<file path="src/rtl/placement_pkg.sv">
`default_nettype none
// +----------------------------------------------------------------------+
// | Package : placement_pkg                                              |
// | Shared widths, FSM state encoding and request/response structures    |
// | for the multi-program placement pipeline (row finder -> allocator).  |
// | Revision: 1.0                                                        |
// +----------------------------------------------------------------------+
package placement_pkg;

  localparam int ROW_ID_W = 4;
  localparam int COL_W    = 5;
  localparam logic [ROW_ID_W-1:0] ROW_NONE = '0;

  typedef enum logic [1:0] {
    IDLE  = 2'd0,
    CHECK = 2'd1,
    RESP  = 2'd2
  } alloc_state_e;

  // Request as handed over by the row finder: width plus best-first candidates.
  typedef struct packed {
    logic [COL_W-1:0]    width;
    logic [ROW_ID_W-1:0] cand_1;
    logic [ROW_ID_W-1:0] cand_2;
    logic [ROW_ID_W-1:0] cand_3;
  } alloc_req_t;

  // Allocation result: row and starting column are zero on a failed grant.
  typedef struct packed {
    logic                ok;
    logic [ROW_ID_W-1:0] row;
    logic [COL_W-1:0]    x;
  } alloc_rsp_t;

endpackage
`default_nettype wire

</file>
<file path="src/rtl/row_allocator_if.sv">
`default_nettype none
// +----------------------------------------------------------------------+
// | Interface : row_allocator_if                                         |
// | Request, response, row-clear and status signals of row_allocator.    |
// |   master : request producer / response consumer / clear source       |
// |   slave  : the allocator                                             |
// | Revision: 1.0                                                        |
// +----------------------------------------------------------------------+
interface row_allocator_if;
  import placement_pkg::*;

  logic                req_valid;
  logic                req_ready;
  logic [COL_W-1:0]    req_width;
  logic [ROW_ID_W-1:0] cand_id_1;
  logic [ROW_ID_W-1:0] cand_id_2;
  logic [ROW_ID_W-1:0] cand_id_3;
  logic                resp_valid;
  logic                resp_ready;
  logic                resp_ok;
  logic [ROW_ID_W-1:0] resp_row;
  logic [COL_W-1:0]    resp_x;
  logic                clr_valid;
  logic [ROW_ID_W-1:0] clr_row;
  logic                busy;

  modport master (
    output req_valid, req_width, cand_id_1, cand_id_2, cand_id_3,
    output resp_ready, clr_valid, clr_row,
    input  req_ready, resp_valid, resp_ok, resp_row, resp_x, busy
  );

  modport slave (
    input  req_valid, req_width, cand_id_1, cand_id_2, cand_id_3,
    input  resp_ready, clr_valid, clr_row,
    output req_ready, resp_valid, resp_ok, resp_row, resp_x, busy
  );

endinterface
`default_nettype wire

</file>
<file path="src/rtl/row_allocator.sv">
`default_nettype none
// +----------------------------------------------------------------------+
// | Module : row_allocator                                               |
// | Probes up to three candidate rows in order and grants the first one  |
// | with enough free columns, using a bump pointer per row. Rows are     |
// | released whole through the clear port.                              |
// |   clk, rst_n : clock, asynchronous active-low reset                  |
// |   io (slave) : req_* in, resp_* out, clr_* in, busy out              |
// | Revision: 1.0                                                        |
// +----------------------------------------------------------------------+
module row_allocator
  import placement_pkg::*;
#(
  parameter int NUM_ROWS  = 13,
  parameter int ROW_WIDTH = 16
) (
  input  wire logic        clk,
  input  wire logic        rst_n,
  row_allocator_if.slave   io
);

  localparam logic [1:0] S_IDLE  = IDLE;
  localparam logic [1:0] S_CHECK = CHECK;
  localparam logic [1:0] S_RESP  = RESP;

  localparam logic [COL_W:0]    C_ROW_WIDTH = (COL_W+1)'(ROW_WIDTH);
  localparam logic [ROW_ID_W-1:0] C_MAX_ID  = ROW_ID_W'(NUM_ROWS);

  logic [1:0]       r_state;
  logic [1:0]       w_next_state;
  alloc_req_t       r_req;
  logic [1:0]       r_idx;
  alloc_rsp_t       r_rsp;
  logic             r_resp_valid;
  logic             r_req_ready;
  logic             r_busy;
  logic [COL_W-1:0] r_used [1:NUM_ROWS];

  logic                w_accept;
  logic                w_width_bad;
  logic [ROW_ID_W-1:0] w_cand;
  logic                w_cand_valid;
  logic [COL_W-1:0]    w_used_cur;
  logic [COL_W:0]      w_sum;
  logic                w_fits;
  logic                w_clr_hit;
  logic                w_probe;
  logic                w_stall;
  logic                w_grant;
  logic                w_fail;
  logic                w_resp_done;

  always_comb begin
    w_accept    = (r_state == S_IDLE) && r_req_ready && io.req_valid;
    w_width_bad = (io.req_width == '0) || ({1'b0, io.req_width} > C_ROW_WIDTH);

    case (r_idx)
      2'd0:    w_cand = r_req.cand_1;
      2'd1:    w_cand = r_req.cand_2;
      default: w_cand = r_req.cand_3;
    endcase
    w_cand_valid = (w_cand != ROW_NONE) && (w_cand <= C_MAX_ID);

    w_used_cur = '0;
    for (int i = 1; i <= NUM_ROWS; i++) begin
      if (w_cand == ROW_ID_W'(i)) w_used_cur = r_used[i];
    end

    // 6-bit sum so a full row plus a wide request cannot wrap into a "fit".
    w_sum  = {1'b0, w_used_cur} + {1'b0, r_req.width};
    w_fits = (w_sum <= C_ROW_WIDTH);

    w_clr_hit = io.clr_valid && (io.clr_row != ROW_NONE) && (io.clr_row <= C_MAX_ID);
    w_probe   = (r_state == S_CHECK);
    // A clear on the row being probed wins; the probe repeats next cycle.
    w_stall   = w_probe && w_cand_valid && w_clr_hit && (io.clr_row == w_cand);
    w_grant   = w_probe && w_cand_valid && !w_stall && w_fits;
    w_fail    = (w_accept && w_width_bad) ||
                (w_probe && (!w_cand_valid ||
                             (!w_stall && !w_fits && (r_idx == 2'd2))));
    w_resp_done = (r_state == S_RESP) && io.resp_ready;

    w_next_state = r_state;
    case (r_state)
      S_IDLE:  if (w_accept) w_next_state = w_width_bad ? S_RESP : S_CHECK;
      S_CHECK: if (w_grant || w_fail) w_next_state = S_RESP;
      S_RESP:  if (w_resp_done) w_next_state = S_IDLE;
      default: w_next_state = S_IDLE;
    endcase
  end

  always_ff @(posedge clk or negedge rst_n) begin
    if (!rst_n) begin
      r_state      <= S_IDLE;
      r_req        <= '0;
      r_idx        <= '0;
      r_rsp        <= '0;
      r_resp_valid <= 1'b0;
      r_req_ready  <= 1'b0;
      r_busy       <= 1'b0;
    end else begin
      r_state     <= w_next_state;
      r_req_ready <= (w_next_state == S_IDLE);
      r_busy      <= (w_next_state != S_IDLE);

      if (w_accept) begin
        r_req <= '{width: io.req_width, cand_1: io.cand_id_1,
                   cand_2: io.cand_id_2, cand_3: io.cand_id_3};
        r_idx <= '0;
      end else if (w_probe && w_cand_valid && !w_stall && !w_fits && (r_idx != 2'd2)) begin
        r_idx <= r_idx + 2'd1;
      end

      if (w_grant) begin
        r_resp_valid <= 1'b1;
        r_rsp        <= '{ok: 1'b1, row: w_cand, x: w_used_cur};
      end else if (w_fail) begin
        r_resp_valid <= 1'b1;
        r_rsp        <= '0;
      end else if (w_resp_done) begin
        r_resp_valid <= 1'b0;
        r_rsp        <= '0;
      end
    end
  end

  // Occupancy bump pointers; clear and grant never target the same row
  // in one cycle because that case stalls the probe.
  always_ff @(posedge clk or negedge rst_n) begin
    if (!rst_n) begin
      for (int i = 1; i <= NUM_ROWS; i++) r_used[i] <= '0;
    end else begin
      for (int i = 1; i <= NUM_ROWS; i++) begin
        if (w_clr_hit && (io.clr_row == ROW_ID_W'(i))) begin
          r_used[i] <= '0;
        end else if (w_grant && (w_cand == ROW_ID_W'(i))) begin
          r_used[i] <= w_sum[COL_W-1:0];
        end
      end
    end
  end

  assign io.req_ready  = r_req_ready;
  assign io.resp_valid = r_resp_valid;
  assign io.resp_ok    = r_rsp.ok;
  assign io.resp_row   = r_rsp.row;
  assign io.resp_x     = r_rsp.x;
  assign io.busy       = r_busy;

endmodule
`default_nettype wire

</file>
<file path="src/flat_wrapper.sv">
// flat-port wrapper written by rule: the top's interface ports become plain ports
module row_allocator_flat import placement_pkg::*;
#(
  parameter int NUM_ROWS  = 13,
  parameter int ROW_WIDTH = 16
)
  (clk, rst_n, io_req_valid, io_req_width, io_cand_id_1, io_cand_id_2, io_cand_id_3, io_resp_ready, io_clr_valid, io_clr_row, io_req_ready, io_resp_valid, io_resp_ok, io_resp_row, io_resp_x, io_busy);
  row_allocator_if io_i ();
  input  wire logic clk;
  input  wire logic rst_n;
  input wire logic [$bits(io_i.req_valid)-1:0] io_req_valid;
  input wire logic [$bits(io_i.req_width)-1:0] io_req_width;
  input wire logic [$bits(io_i.cand_id_1)-1:0] io_cand_id_1;
  input wire logic [$bits(io_i.cand_id_2)-1:0] io_cand_id_2;
  input wire logic [$bits(io_i.cand_id_3)-1:0] io_cand_id_3;
  input wire logic [$bits(io_i.resp_ready)-1:0] io_resp_ready;
  input wire logic [$bits(io_i.clr_valid)-1:0] io_clr_valid;
  input wire logic [$bits(io_i.clr_row)-1:0] io_clr_row;
  output wire logic [$bits(io_i.req_ready)-1:0] io_req_ready;
  output wire logic [$bits(io_i.resp_valid)-1:0] io_resp_valid;
  output wire logic [$bits(io_i.resp_ok)-1:0] io_resp_ok;
  output wire logic [$bits(io_i.resp_row)-1:0] io_resp_row;
  output wire logic [$bits(io_i.resp_x)-1:0] io_resp_x;
  output wire logic [$bits(io_i.busy)-1:0] io_busy;
  assign io_i.req_valid = io_req_valid;
  assign io_i.req_width = io_req_width;
  assign io_i.cand_id_1 = io_cand_id_1;
  assign io_i.cand_id_2 = io_cand_id_2;
  assign io_i.cand_id_3 = io_cand_id_3;
  assign io_i.resp_ready = io_resp_ready;
  assign io_i.clr_valid = io_clr_valid;
  assign io_i.clr_row = io_clr_row;
  assign io_req_ready = io_i.req_ready;
  assign io_resp_valid = io_i.resp_valid;
  assign io_resp_ok = io_i.resp_ok;
  assign io_resp_row = io_i.resp_row;
  assign io_resp_x = io_i.resp_x;
  assign io_busy = io_i.busy;
  row_allocator #(.NUM_ROWS(NUM_ROWS), .ROW_WIDTH(ROW_WIDTH)) u_core (.clk(clk), .rst_n(rst_n), .io(io_i));
endmodule
</file>
<file path="config.mk">
export PLATFORM = asap7
export DESIGN_NAME = row_allocator_flat
export DESIGN_NICKNAME = d
export VERILOG_FILES = /design/src/rtl/placement_pkg.sv /design/src/rtl/row_allocator_if.sv /design/src/rtl/row_allocator.sv /design/src/flat_wrapper.sv
export SDC_FILE = /design/constraint.sdc
export NUM_CORES = 1
export LEC_CHECK = 0
export BUFFER_PORTS_ARGS = -buffer_cell BUFx2_ASAP7_75t_R
export CAP_MARGIN = 20
export CORE_ASPECT_RATIO = 1.25
export CORE_MARGIN = 1
export CORE_UTILIZATION = 55
export CORNER = WC
export CTS_BUF_LIST = BUFx16f_ASAP7_75t_R
export CTS_CLUSTER_SIZE = 14
export DETAILED_ROUTE_END_ITERATION = 10
export HOLD_SLACK_MARGIN = 10.0
export PLACE_DENSITY = 0.79
export SLEW_MARGIN = 20
export SYNTH_ARGS = -nofsm -noshare
export SYNTH_HDL_FRONTEND = slang
export SYNTH_SLANG_ARGS = --single-unit
</file>
<file path="constraint.sdc">
# times in ps, capacitances in fF
create_clock -name clk -period 1130 [get_ports clk]
set_clock_uncertainty 15 [all_clocks]
set_input_delay 169.5 -clock clk [delete_from_list [all_inputs] [get_ports clk]]
set_output_delay 169.5 -clock clk [all_outputs]
set_load 1 [all_outputs]
</file>
* Word level (Yosys, flattened, before mapping)
Cells that the tools add are included.
Word-level totals: register bits 99, bits of input ports 26, logic and storage cells 188
Cells by class: add/sub/neg operators 2, order comparisons 4, eq/ne operators 32, muxes and demuxes 53, reductions and logical operators 72
Operator list (count):
- 5-bit 2-to-1 mux | 39
- 4-bit equality test (second input constant) | 12
- 1-bit logical AND | 43
- 4-bit by 3-bit equality test with 1-bit output (second input constant) | 8
- 10-bit 2-to-1 mux | 3
- 2-bit nonzero test | 15
- 4-bit by 2-bit equality test with 1-bit output (second input constant) | 4
- 2-bit 2-to-1 mux | 6
- 4-bit by 1-bit equality test with 1-bit output (second input constant) | 2
- 4-bit less-or-equal comparator (second input constant) | 2
- 4-bit one-hot mux with 2 select lines | 1
- 4-bit nonzero test | 2
- 5-bit by 5-bit adder with 6-bit output | 1
- 6-bit by 5-bit less-or-equal comparator with 1-bit output (second input constant) | 1
- 2-bit zero test | 3
- 2-bit one-hot mux with 3 select lines | 1
- 5-bit > comparator (second input constant) | 1
- 5-bit zero test | 1
- 2-bit by 1-bit equality test with 1-bit output (second input constant) | 2
- 2-bit equality test (second input constant) | 2
- 4-bit equality test | 1
- 1-bit logical OR | 4
- 1-bit zero test | 3
- 1-bit 2-to-1 mux | 3
- other kinds (3) | 3

* Longest topological paths before layout
Gate-level depths: netlist of run 1.
depth after elaboration 28, depth in mapped cells 22

* Least setup slack after synthesis of run 1
OpenSTA, ideal clock, no wires.
kind register -> register, from reg u_core.r_idx[1], to reg u_core.r_rsp (netlist bit u_core.io.resp_row[2]), data arrival time 1058.0 ps, setup slack 23.7 ps, stages on the path, launching flop included 22, path buffers 6, path through DFFASRHQNx1 BUFx3 OR2x2 BUFx2 NAND2x1 BUFx3 AND4x1 BUFx2 AOI22x1 OA211x2 AO21x1 OA211x2 OA222x2 OAI21x1 FAx1 BUFx2 NAND2x1 AO21x1 OA211x2 NOR3x1 AO32x1 BUFx2
Between the ends: word-level cells in the longest chain between the ends 26
RTL lines:
- start: declaration | RTL line row_allocator.sv:32 | logic [1:0] r_idx;
- start signal: assignment | RTL line row_allocator.sv:111 | r_idx <= r_idx + 2'd1;
- 2-bit by 1-bit equality test with 1-bit output / 2-bit zero test (equally long branches) | RTL line row_allocator.sv:57 | case (r_idx)
- 4-bit one-hot mux with 2 select lines | RTL line row_allocator.sv:57
- 4-bit by 1-bit equality test with 1-bit output | RTL line row_allocator.sv:66 | if (w_cand == ROW_ID_W'(i)) w_used_cur = r_used[i];
- 5-bit 2-to-1 mux (13 in a row) | RTL line row_allocator.sv:66
- 5-bit by 5-bit adder with 6-bit output | RTL line row_allocator.sv:70 | w_sum = {1'b0, w_used_cur} + {1'b0, r_req.width};
- 6-bit by 5-bit less-or-equal comparator with 1-bit output | RTL line row_allocator.sv:71 | w_fits = (w_sum <= C_ROW_WIDTH);
- 1-bit zero test | RTL line row_allocator.sv:80 | (!w_stall && !w_fits && (r_idx == 2'd2))));
- 1-bit logical AND (2 in a row) | RTL line row_allocator.sv:80
- 1-bit logical OR | RTL line row_allocator.sv:79 | (w_probe && (!w_cand_valid ||
- 1-bit logical AND | RTL line row_allocator.sv:79
- 1-bit logical OR | RTL line row_allocator.sv:78 | w_fail = (w_accept && w_width_bad) ||
- 10-bit 2-to-1 mux | RTL line row_allocator.sv:117 | end else if (w_fail) begin
- 10-bit 2-to-1 mux | RTL line row_allocator.sv:114 | if (w_grant) begin
- end signal: assignment | RTL line row_allocator.sv:116 | r_rsp <= '{ok: 1'b1, row: w_cand, x: w_used_cur};
- end: declaration | RTL line row_allocator.sv:33 | alloc_rsp_t r_rsp;
Several ways; a longest one is shown, not always the timed one. A chain may end at the register's enable or synchronous reset.

* Worst setup path in the final report of run 1
from reg u_core.r_idx[0], to reg u_core.r_used[59] (netlist bit)
Between the ends: word-level cells in the longest chain between the ends 21
RTL lines:
- 2-bit by 1-bit equality test with 1-bit output / 2-bit zero test (equally long branches) | RTL line row_allocator.sv:57
- 4-bit one-hot mux with 2 select lines * | RTL line row_allocator.sv:57
- 4-bit by 1-bit equality test with 1-bit output | RTL line row_allocator.sv:66
- 5-bit 2-to-1 mux (13 in a row) | RTL line row_allocator.sv:66
- 5-bit by 5-bit adder with 6-bit output | RTL line row_allocator.sv:70
- 6-bit by 5-bit less-or-equal comparator with 1-bit output | RTL line row_allocator.sv:71
- 1-bit logical AND | RTL line row_allocator.sv:77 | w_grant = w_probe && w_cand_valid && !w_stall && w_fits;
- 1-bit logical AND | RTL line row_allocator.sv:136 | end else if (w_grant && (w_cand == ROW_ID_W'(i))) begin
- 2-bit nonzero test (no source line)
- end signal: indexed assignment | RTL line row_allocator.sv:137 | r_used[i] <= w_sum[COL_W-1:0];
- end: declaration | RTL line row_allocator.sv:37 | logic [COL_W-1:0] r_used [1:NUM_ROWS];
Every way passes the cells marked *; elsewhere a longest branch is shown, timed or not. The select of a mux whose other input is x is not followed.

==> metrics.md, run 1 <==
| Metric | Value |
|---|---|
| Detailed-routed wire length on M4 | 245 µm |
| Hold_buf cts | 0 |
| Max-slew headroom | 0.294 |
| Clock Tree Buf Depth | 2 |
| Peak Freq | 0.885 GHz |
| Clk slew on worst S/H paths | approximately 19 ps |
| Failing checks | setup timing |
| Final Non-Filler Cells | ~930 |
| IO Port Bufs | 38 |
| Mean Syn Cell Area | 0.136 µm² |
| Largest net degree at the start of global routing | 67 |
| Total gr overflow | 0 |
| Cell taking the most area after synthesis | DFFASRHQNx1 |
| Crit-path slowest cell | DFFASRHQNx1 |
| Cell count after synthesis | around 680 |
| Crit. End Element | flop |
| Fin worst setup slack | -0.483 ps |
| Global-route wire length before repair | 3380 µm |
| Vias in the first global route | 6439 |
| Worst skew pair latency | 70 ps |
| TritonRoute pass-1 iters | 4 |
| Tot GR Track Use | 0.118 |
| Vias per inst | roughly 8.0 |
| Top FF cell, synth | DFFASRHQNx1 |
| WL M2 | between 700 and 800 µm |
| Initial core utilization | 0.561 |
| Count of pins over their slew limit | 0 |
| Die area | 226 µm² |
| Die width | 13.6 µm |
| Worst slew pin tran | between 200 and 250 ps |
| Final setup viols | 1 |
| Core outline area | around 170 µm² |
| Seq/Total Area, Yosys | 0.403 |
| Maxcap violations | 0 |
| # nets final | 846 |
| Clock Root Buffer | BUFx16f |
| Die H | 16.6 µm |
| GP Congestion | approximately 0.65 |
| CP max stage delay | roughly 100 ps |
| Clk sinks | 99 |
| Wirelength per Cell | 2.38 µm |
| CP cell instances | BUFx6f, AND2x2, AO211x2, BUFx2, OA211x2, OAI21x1, AND5x1, OR5x1, NAND2x1, FAx1, MAJx2, INVx1, MAJx2, FAx1, INVx1, OR5x1, OAI22x1, BUFx12, NAND2x2, BUFx2, OAI21x1 |
| Critical path peak fanout | 66 |
| Number of library cell types mapped by synthesis | 44 |
| WP data required | 1147 ps |
| Period minus WS final | around 1100 ps |
| Crit path arrival time | 1147 ps |
| ANT cells | 0 |
| Synth top area cells | DFFASRHQNx1, AO21x1, NOR2x1, AND3x1, OAI21x1 |
| Via count | 7413 |
| HPWL after DPL | 1610 µm |
| Status | finished with violations |
| Htree depth | 3 |
| 1st-iter DRT viols | 274 |
| Layout cell share with drive strength beyond 1 | 0.238 |
| Crit start category | flop |
| CTS tree | done |
| Post-route DRC | 0 |
| Total wire length | 2210 µm |
| Fin. Hold Viols | 0 |
| I/O Pins | 39 |
| Routed Antenna Nets | 0 |
| Async S/R FF share, synth | 1.00 |
| Placed cells | 897 |
| Synth top area share | 0.403 |
| Tcrit/Tclk final | 1.00 |
| Crit path kind | reg -> reg |
| Synth warn | 1 |
| Hold Crit Class | reg -> reg |
| Seq cells post-synth | 99 |
| Fillers | 845 |
| CTS Buf Count | 9 |
| Post-synthesis cell area | 93.2 µm² |
| FP Rows | 53 |
| Area Overhead vs Synth | 15.4% |
| M3 wire length | 1200 µm |
[registers in the layout, indices dropped and copies added (netlist names)]
register              flops
u_core.io.busy            1
u_core.io.resp_valid      1
u_core.r_state            2
u_core.io.resp_row        4
u_core.r_req             17
u_core.io.resp_ok         1
u_core.r_idx              2
u_core.io.req_ready       1
u_core.r_used            65
u_core.io.resp_x          5
[per-stage QoR]
| step | hold WS (ps) | worst slack [ps] | setup TNS [ps] | utilization | instance area, µm² |
|---|---|---|---|---|---|
| after floorplan | 65.4 | 23.7 | 0 | - | 97.5 |
| after global placement | 68.7 | 21.1 | 0 | 0.609 | 101 |
| after detailed placement | 69.8 | -0.125 | -0.125 | 0.609 | 101 |
| after CTS | 69.8 | 2.53 | 0 | 0.633 | 105 |
| after global routing | 72.3 | -4.17 | -24.1 | 0.647 | 108 |
| final | 68.7 | -0.483 | -0.483 | 0.647 | 108 |
[logic make-up (layout without fill, tap and decap cells)]
kind of cell / after synthesis / count (layout) / synth area share
and+or+nand+nor: 272 / 272 / 0.266
buffers and inverters: 95 / 136 / 0.0623
adders and majority gates: 4 / 4 / 0.00720
DFF: 99 / 99 / 0.403
xor gates and xnor gates: 7 / 7 / 0.0122
AOI/OAI and AO/OA: 205 / 206 / 0.249
other: 1 / 99 / 0.000469
[metal layers]
layer | GRT usage | up-vias
M7 | 0 | -
M6 | 0 | 0
M5 | 0.0276 | 2
M4 | 0.0245 | 75
M3 | 0.255 | 635
M2 | 0.264 | 4080
M1 | - | 2621
[synthesized netlist by cell type, drive strengths merged (6+ instances only)]
cell type,n
OA211,21
NOR2,77
INV,47
AND2,22
NAND2,30
AND3,72
AND5,8
OR5,7
DFFASRHQN,99
OR4,14
AO32,14
OR3,10
OR2,18
AO211,6
AND4,11
OA21,9
OAI21,26
AO221,9
AO21,94
BUF,48
[cell type report]
class | count | area [µm²] | share of cell area
clock buffer | 9 | 2.89 | 0.0269
tap | 106 | 3.09 | 0.0287
timing repair buffer | 73 | 5.73 | 0.0533
multi-input combinational | 489 | 51.0 | 0.474
inverter | 47 | 2.13 | 0.0198
tie | 99 | 4.33 | 0.0403
sequential | 99 | 37.5 | 0.349
clock inverter | 7 | 0.860 | 0.00800
[worst max-delay path, delay by kind of cell, from the launching register on]
kind	cells	cell delay (ps)
adder cells (fa/ha/maj)	4	223
flip-flops	1	100
AND/OR/NAND/NOR	6	286
AO/OA/AOI/OAI	5	186
buffers and inverters	6	230
[worst paths after layout]
check | slack, ps | to | cells past startpoint | startpoint
max | -0.5 | u_core.r_used[59]$_DFFE_PN0P_ | 21 | u_core.r_idx[0]$_DFFE_PN0P_
min | 69 | u_core.io.resp_valid$_DFFE_PN0P_ | 1 | u_core.io.resp_valid$_DFFE_PN0P_
max reg2reg | -0.5 | u_core.r_used[59]$_DFFE_PN0P_ | 21 | u_core.r_idx[0]$_DFFE_PN0P_
min reg2reg | 69 | u_core.io.resp_valid$_DFFE_PN0P_ | 1 | u_core.io.resp_valid$_DFFE_PN0P_
max in group asynchronous | 759 | u_core.io.resp_valid$_DFFE_PN0P_ | 2 | rst_n
min in group asynchronous | 117 | u_core.r_used[40]$_DFFE_PN0P_ | 1 | rst_n
[cell usage in the layout, fill, tap and decap left out, types with 17 or more instances in the layout]
cell type,instances
AO21x1,94
AND3x1,72
DFFASRHQNx1,99
TIEHIx1,99
BUFx2,64
NOR2x1,77
AND2x2,19
OA211x2,21
OR2x2,17
OAI21x1,26
INVx1,45
NAND2x1,21
[what timing repair did]
| action | in CTS | in global routing |
|---|---|---|
| cloned | 0 | 1 |
| setup buffers | 2 | 13 |
| resized for setup | 0 | 20 |
| pin swaps | 0 | 7 |
| endpoints found under the setup margin | 12 | 77 |
Power of run 1 is left out: the tool's default activity adds up to more than one toggle a clock period on the data nets, which glitch-free logic cannot reach.
==> run 2: changes to the inputs <==
RECOVER_POWER = 50   (was default)
==> metrics.md, run 2 (synthesis gave the netlist of run 1 again) <==
| Metric | Value |
|---|---|
| Status | finished with violations (unchanged) |
| Failing checks | slew limit, setup timing (was setup timing) |
| Core outline area | 166 µm² (unchanged) |
| Routed Antenna Nets | 0 (unchanged) |
| IO Port Bufs | 38 (unchanged) |
| Total wire length | 2220 µm (was 2210 µm) |
| Maxcap violations | 0 (unchanged) |
| Die H | 16.6 µm (unchanged) |
| Vias per inst | 8.01 (was 7.98) |
| Utilization after layout | 0.647 (about the same) |
| Crit. End Element | flop (unchanged) |
| CP max stage delay | 100 ps (about the same) |
| Total gr overflow | 0 (unchanged) |
| Post-Place Cell Area | 101 µm² (unchanged) |
| CP cell instances | BUFx6f, AND2x2, AO211x2, BUFx2, OA211x2, OAI21x1, AND5x1, OR5x1, NAND2x1, FAx1, MAJx2, INVx1, MAJx2, FAx1, INVx1, OR5x1, OAI22x1, BUFx12, NAND2x2, BUFx2, OAI21x1 (unchanged) |
| Wirelength per Cell | 2.38 µm (about the same) |
| Cell family with most CP delay | simple AND/OR/NAND/NOR gates (unchanged) |
| Period minus WS final | 1132 ps (was 1130 ps) |
| Most frequent cells in the layout | DFFASRHQNx1, TIEHIx1, AO21x1 (unchanged) |
| Tot GR Track Use | 0.118 (unchanged) |
| Setup WS pre-CTS | -0.125 ps (unchanged) |
| WL M2 | 705 µm (was 702 µm) |
| Crit path arrival time | 1149 ps (was 1147 ps) |
| Post-layout instance area | 107 µm² (was 108 µm²) |
| Final setup viols | 1 (unchanged) |
| Crit start category | flop (unchanged) |
| Final Non-Filler Cells | 929 (unchanged) |
| HPWL after DPL | 1610 µm (unchanged) |
| Detailed-routed wire length on M4 | 246 µm (was 245 µm) |
| Count of pins over their slew limit | 53 (was 0) |
| CTS tree | done (unchanged) |
| Worst slew pin tran | 382 ps (was 226 ps) |
| Fin worst setup slack | -2.14 ps (was -0.483 ps) |
| M3 wire length | 1200 µm (about the same) |
| # nets final | 846 (unchanged) |
| Hold Crit Class | reg -> reg (unchanged) |
| Crit-path slowest cell | DFFASRHQNx1 (unchanged) |
| TritonRoute pass-1 iters | 4 (unchanged) |
| Largest net degree at the start of global routing | 67 (unchanged) |
| Initial core utilization | 0.561 (unchanged) |
| Max-slew headroom | -0.195 (was 0.294) |
| Fillers | 846 (was 845) |
| 1st-iter DRT viols | 269 (was 274) |
| Layout cell share with drive strength beyond 1 | 0.238 (unchanged) |
| ANT cells | 0 (unchanged) |
| Area Overhead vs Synth | 15.4% (about the same) |
| FP Rows | 53 (unchanged) |
| Fin. Hold Viols | 0 (unchanged) |
| Global-route wire length before repair | 3380 µm (unchanged) |
| Htree depth | 3 (unchanged) |
| Via count | 7445 (was 7413) |
| Vias in the first global route | 6439 (unchanged) |
| GP Congestion | 0.649 (unchanged) |
| Crit path kind | reg -> reg (unchanged) |
| Hold_buf cts | 0 (unchanged) |
| Post-route DRC | 0 (unchanged) |
| Top reg by flops | u_core.r_used (unchanged) |
| Clock Tree Buf Depth | 2 (unchanged) |
| Clock Root Buffer | BUFx16f (unchanged) |
| CTS Buf Count | 9 (unchanged) |
| Peak Freq | 0.883 GHz (was 0.885 GHz) |
| WP data required | 1146 ps (was 1147 ps) |
| Clk sinks | 99 (unchanged) |
| Tcrit/Tclk final | 1.00 (about the same) |
| Max FFs per register | 65 (unchanged) |
| Critical path buffers and inverters | 6 (unchanged) |
| Critical path peak fanout | 66 (unchanged) |
| Placed cells | 897 (unchanged) |
| Die width | 13.6 µm (unchanged) |
| Die area | 226 µm² (unchanged) |
| I/O Pins | 39 (unchanged) |
| Worst skew pair latency | 70 ps (about the same) |
| Clk slew on worst S/H paths | 19 ps (about the same) |
[run 2: stage by stage]
stage / hold WS (ps) / setup TNS (ps)
after floorplan: 65.4 / 0
after global placement: 68.7 / 0
after detailed placement: 69.8 / -0.125
after CTS: 69.8 / 0
after global routing: 72.3 / -24.1
final: 68.7 / -2.14
[run 2: final timing paths]
kind,slack (ps),cells after the start,endpoint,startpoint
max,-2,21,u_core.r_used[59]$_DFFE_PN0P_,u_core.r_idx[0]$_DFFE_PN0P_
min,69,1,u_core.io.resp_valid$_DFFE_PN0P_,u_core.io.resp_valid$_DFFE_PN0P_
min in group asynchronous,156,1,u_core.r_used[40]$_DFFE_PN0P_,rst_n
max reg2reg,-2,21,u_core.r_used[59]$_DFFE_PN0P_,u_core.r_idx[0]$_DFFE_PN0P_
max in group asynchronous,632,2,u_core.io.resp_valid$_DFFE_PN0P_,rst_n
min reg2reg,69,1,u_core.io.resp_valid$_DFFE_PN0P_,u_core.io.resp_valid$_DFFE_PN0P_
[run 2: area by class of cell]
cell class,instances,area (µm²),share of cell area
timing repair buffer,73,5.69,0.0529
multi-input combinational,489,51.0,0.474
tap,106,3.09,0.0288
clock inverter,7,0.860,0.00800
inverter,47,2.13,0.0198
tie,99,4.33,0.0403
sequential,99,37.5,0.349
clock buffer,9,2.89,0.0269
[run 2: worst reg2reg max path, stage by stage (launching register included)]
cell         delay [ps]
DFFASRHQNx1         100
BUFx6f               43
AND2x2               38
AO211x2              54
BUFx2                47
OA211x2              60
OAI21x1              24
AND5x1               69
OR5x1                49
NAND2x1              24
FAx1                 57
MAJx2                59
INVx1                14
MAJx2                46
FAx1                 61
INVx1                26
OR5x1                72
OAI22x1              33
BUFx12               61
NAND2x2              90
BUFx2                39
OAI21x1              16
[run 2: layer usage]
metal  part of all wire  GRT usage
M5                0.028     0.0276
M4                 0.11     0.0245
M3                 0.54      0.255
M2                 0.32      0.264
M7                    0          0
M6                    0          0
[run 2: what timing repair did]
action / 4_1_cts / 5_1_grt
cloned: 0 / 1
pin swaps: 0 / 7
endpoints found under the setup margin: 12 / 77
setup buffers: 2 / 13
gates resized for setup: 0 / 20
Power of run 2 is left out for the same reason.
==> run 3: changes to the inputs <==
BUFFER_PORTS_ARGS = -buffer_cell BUFx3_ASAP7_75t_R   (was -buffer_cell BUFx2_ASAP7_75t_R)
==> metrics.md, run 3 (synthesis gave the netlist of run 1 again) <==
| Metric | Value |
|---|---|
| Crit path arrival time | 1132 ps (was 1149 ps) |
| Crit-path slowest cell | DFFASRHQNx1 (unchanged) |
| Crit path to | u_core.r_used[61]$_DFFE_PN0P_ (was u_core.r_used[59]$_DFFE_PN0P_) |
| Max FFs per register | 65 (unchanged) |
| Core outline area | 166 µm² (unchanged) |
| Hold Crit Class | reg -> reg (unchanged) |
| Die width | 13.6 µm (unchanged) |
| Critical path peak fanout | 42 (was 66) |
| HPWL after DPL | 1630 µm (was 1610 µm) |
| I/O Pins | 39 (unchanged) |
| M3 wire length | 1190 µm (was 1200 µm) |
| Max-slew headroom | 0.333 (was -0.195) |
| Setup Total Neg Slack | 0 ps (was -2.14 ps) |
| Period minus WS final | 1114 ps (was 1132 ps) |
| Tcrit/Tclk final | 0.986 (was 1.00) |
| Maxcap violations | 0 (unchanged) |
| 1st-iter DRT viols | 257 (was 269) |
| TritonRoute pass-1 iters | 4 (unchanged) |
| Htree depth | 3 (unchanged) |
| Area Overhead vs Synth | 14.4% (was 15.4%) |
| # nets final | 841 (was 846) |
| Count of pins over their slew limit | 0 (was 53) |
| Crit. End Element | flop (unchanged) |
| Vias per inst | 8.04 (was 8.01) |
| WL M2 | 711 µm (was 705 µm) |
| Clk sinks | 99 (unchanged) |
| Post-route DRC | 0 (unchanged) |
| Utilization after layout | 0.641 (was 0.647) |
| GP Congestion | 0.669 (was 0.649) |
| Crit start category | flop (unchanged) |
| Worst path depth | 19 (was 21) |
| Layout cell share with drive strength beyond 1 | 0.223 (was 0.238) |
| Largest net degree at the start of global routing | 68 (was 67) |
| Critical Path Start | u_core.r_idx[0]$_DFFE_PN0P_ (unchanged) |
| Global-route wire length before repair | 3380 µm (about the same) |
| Worst slew pin tran | 213 ps (was 382 ps) |
| Cell family with most CP delay | simple AND/OR/NAND/NOR gates (unchanged) |
| Total wire length | 2200 µm (was 2220 µm) |
| Wirelength per Cell | 2.38 µm (about the same) |
| CTS tree | done (unchanged) |
| Via count | 7425 (was 7445) |
| FP Rows | 53 (unchanged) |
| ANT cells | 0 (unchanged) |
| Initial core utilization | 0.561 (unchanged) |
| Crit path kind | reg -> reg (unchanged) |
| Fin. Hold Viols | 0 (unchanged) |
| Die area | 226 µm² (unchanged) |
| Top reg by flops | u_core.r_used (unchanged) |
| Vias in the first global route | 6482 (was 6439) |
| Clk slew on worst S/H paths | 18 ps (was 19 ps) |
| Setup slack, reg-to-reg | 16 ps (was -2 ps) |
| Critical path buffers and inverters | 4 (was 6) |
| Final setup viols | 0 (was 1) |
| Reg2reg end | u_core.r_used[61]$_DFFE_PN0P_ (was u_core.r_used[59]$_DFFE_PN0P_) |
| FF-to-FF Start | u_core.r_idx[0]$_DFFE_PN0P_ (unchanged) |
| Routed Antenna Nets | 0 (unchanged) |
| CTS Buf Count | 9 (unchanged) |
| CP cell instances | BUFx3, AND2x2, AO211x2, AND2x2, OR4x1, BUFx2, AO21x1, AO21x1, NAND2x1, FAx1, MAJx2, INVx1, MAJx2, FAx1, NAND2x1, OAI22x1, BUFx6f, NAND2x1, AO21x1 (was BUFx6f, AND2x2, AO211x2, BUFx2, OA211x2, OAI21x1, AND5x1, OR5x1, NAND2x1, FAx1, MAJx2, INVx1, MAJx2, FAx1, INVx1, OR5x1, OAI22x1, BUFx12, NAND2x2, BUFx2, OAI21x1) |
| Clock Root Buffer | BUFx16f (unchanged) |
| CP max stage delay | 132 ps (was 100 ps) |
| IO Port Bufs | 38 (unchanged) |
| WP data required | 1147 ps (was 1146 ps) |
| Status | finished, final reports clean (was finished with violations) |
| Clock Tree Buf Depth | 2 (unchanged) |
| Worst skew pair latency | 72 ps (was 70 ps) |
| Detailed-routed wire length on M4 | 242 µm (was 246 µm) |
| Hold_buf cts | 0 (unchanged) |
| Total gr overflow | 0 (unchanged) |
| Die H | 16.6 µm (unchanged) |
| Most frequent cells in the layout | DFFASRHQNx1, TIEHIx1, AO21x1 (unchanged) |
| Peak Freq | 0.897 GHz (was 0.883 GHz) |
| R2r worst-path depth | 19 (was 21) |
| Tot GR Track Use | 0.118 (about the same) |
[run 3: cell types whose count changed in the layout (fill, tap and decap cells not counted), sizes merged]
cell	before	now
AO211	7	6
OA211	21	22
CKINVDC	1	0
BUF	82	77
[run 3: timing repair]
action | in CTS | in global routing
resized for setup | 0 | 4
setup buffers | 0 | 3
endpoints found under the setup margin | 0 | 63
endpoints found under the hold margin | 0 | 0
[run 3: area by class of cell]
class | instances | area, µm²
inverter | 47 | 2.11
tie | 99 | 4.33
fill | 868 | 59.6
clock inverter | 6 | 0.423
sequential | 99 | 37.5
timing repair buffer | 68 | 5.95
clock buffer | 9 | 2.89
multi-input combinational | 489 | 50.2
tap | 106 | 3.09
[run 3: worst min-delay path by stage]
| stage | slack (ps) | to | depth (start not counted) | startpoint |
|---|---|---|---|---|
| 4_1_cts | 69 | u_core.io.resp_valid$_DFFE_PN0P_ | 1 | u_core.io.resp_valid$_DFFE_PN0P_ |
| 5_1_grt | 73 | u_core.io.resp_valid$_DFFE_PN0P_ | 1 | u_core.io.resp_valid$_DFFE_PN0P_ |
| 6_report | 68 | u_core.io.resp_valid$_DFFE_PN0P_ | 1 | u_core.io.resp_valid$_DFFE_PN0P_ |
| 2_1_floorplan | 65 | u_core.io.resp_valid$_DFFE_PN0P_ | 1 | u_core.io.resp_valid$_DFFE_PN0P_ |
| 3_5_place_dp | 69 | u_core.io.resp_valid$_DFFE_PN0P_ | 1 | u_core.io.resp_valid$_DFFE_PN0P_ |
| 3_3_place_gp | 68 | u_core.io.resp_valid$_DFFE_PN0P_ | 1 | u_core.io.resp_valid$_DFFE_PN0P_ |
[run 3: stage by stage]
stage / std cells / cell area [µm²] / setup slack (ps) / hold slack, ps
floorplan: 781 / 97.5 / 23.7 / 65.4
global placement: 900 / 102 / 44.5 / 68.3
detailed placement: 900 / 102 / 23.9 / 69.1
CTS: 915 / 105 / 19.9 / 69.0
global route: 923 / 107 / -0.115 / 72.6
finish: 923 / 107 / 15.5 / 68.1
[run 3: worst register-to-register path, stage by stage (launching register included)]
cell	delay, ps
DFFASRHQNx1	132
BUFx3	49
AND2x2	30
AO211x2	53
AND2x2	69
OR4x1	79
BUFx2	43
AO21x1	35
AO21x1	39
NAND2x1	30
FAx1	43
MAJx2	57
INVx1	16
MAJx2	38
FAx1	88
NAND2x1	50
OAI22x1	40
BUFx6f	56
NAND2x1	77
AO21x1	39
[run 3: per-layer routing]
metal | vias up | GRT usage | share of wire
M1 | 2610 | - | -
M2 | 4130 | 0.266 | 0.32
M3 | 632 | 0.257 | 0.54
M4 | 51 | 0.0270 | 0.11
M5 | 2 | 0.0247 | 0.021
M6 | 0 | 0 | 0.0014
M7 | - | 0 | 0
Power of run 3 is left out for the same reason.
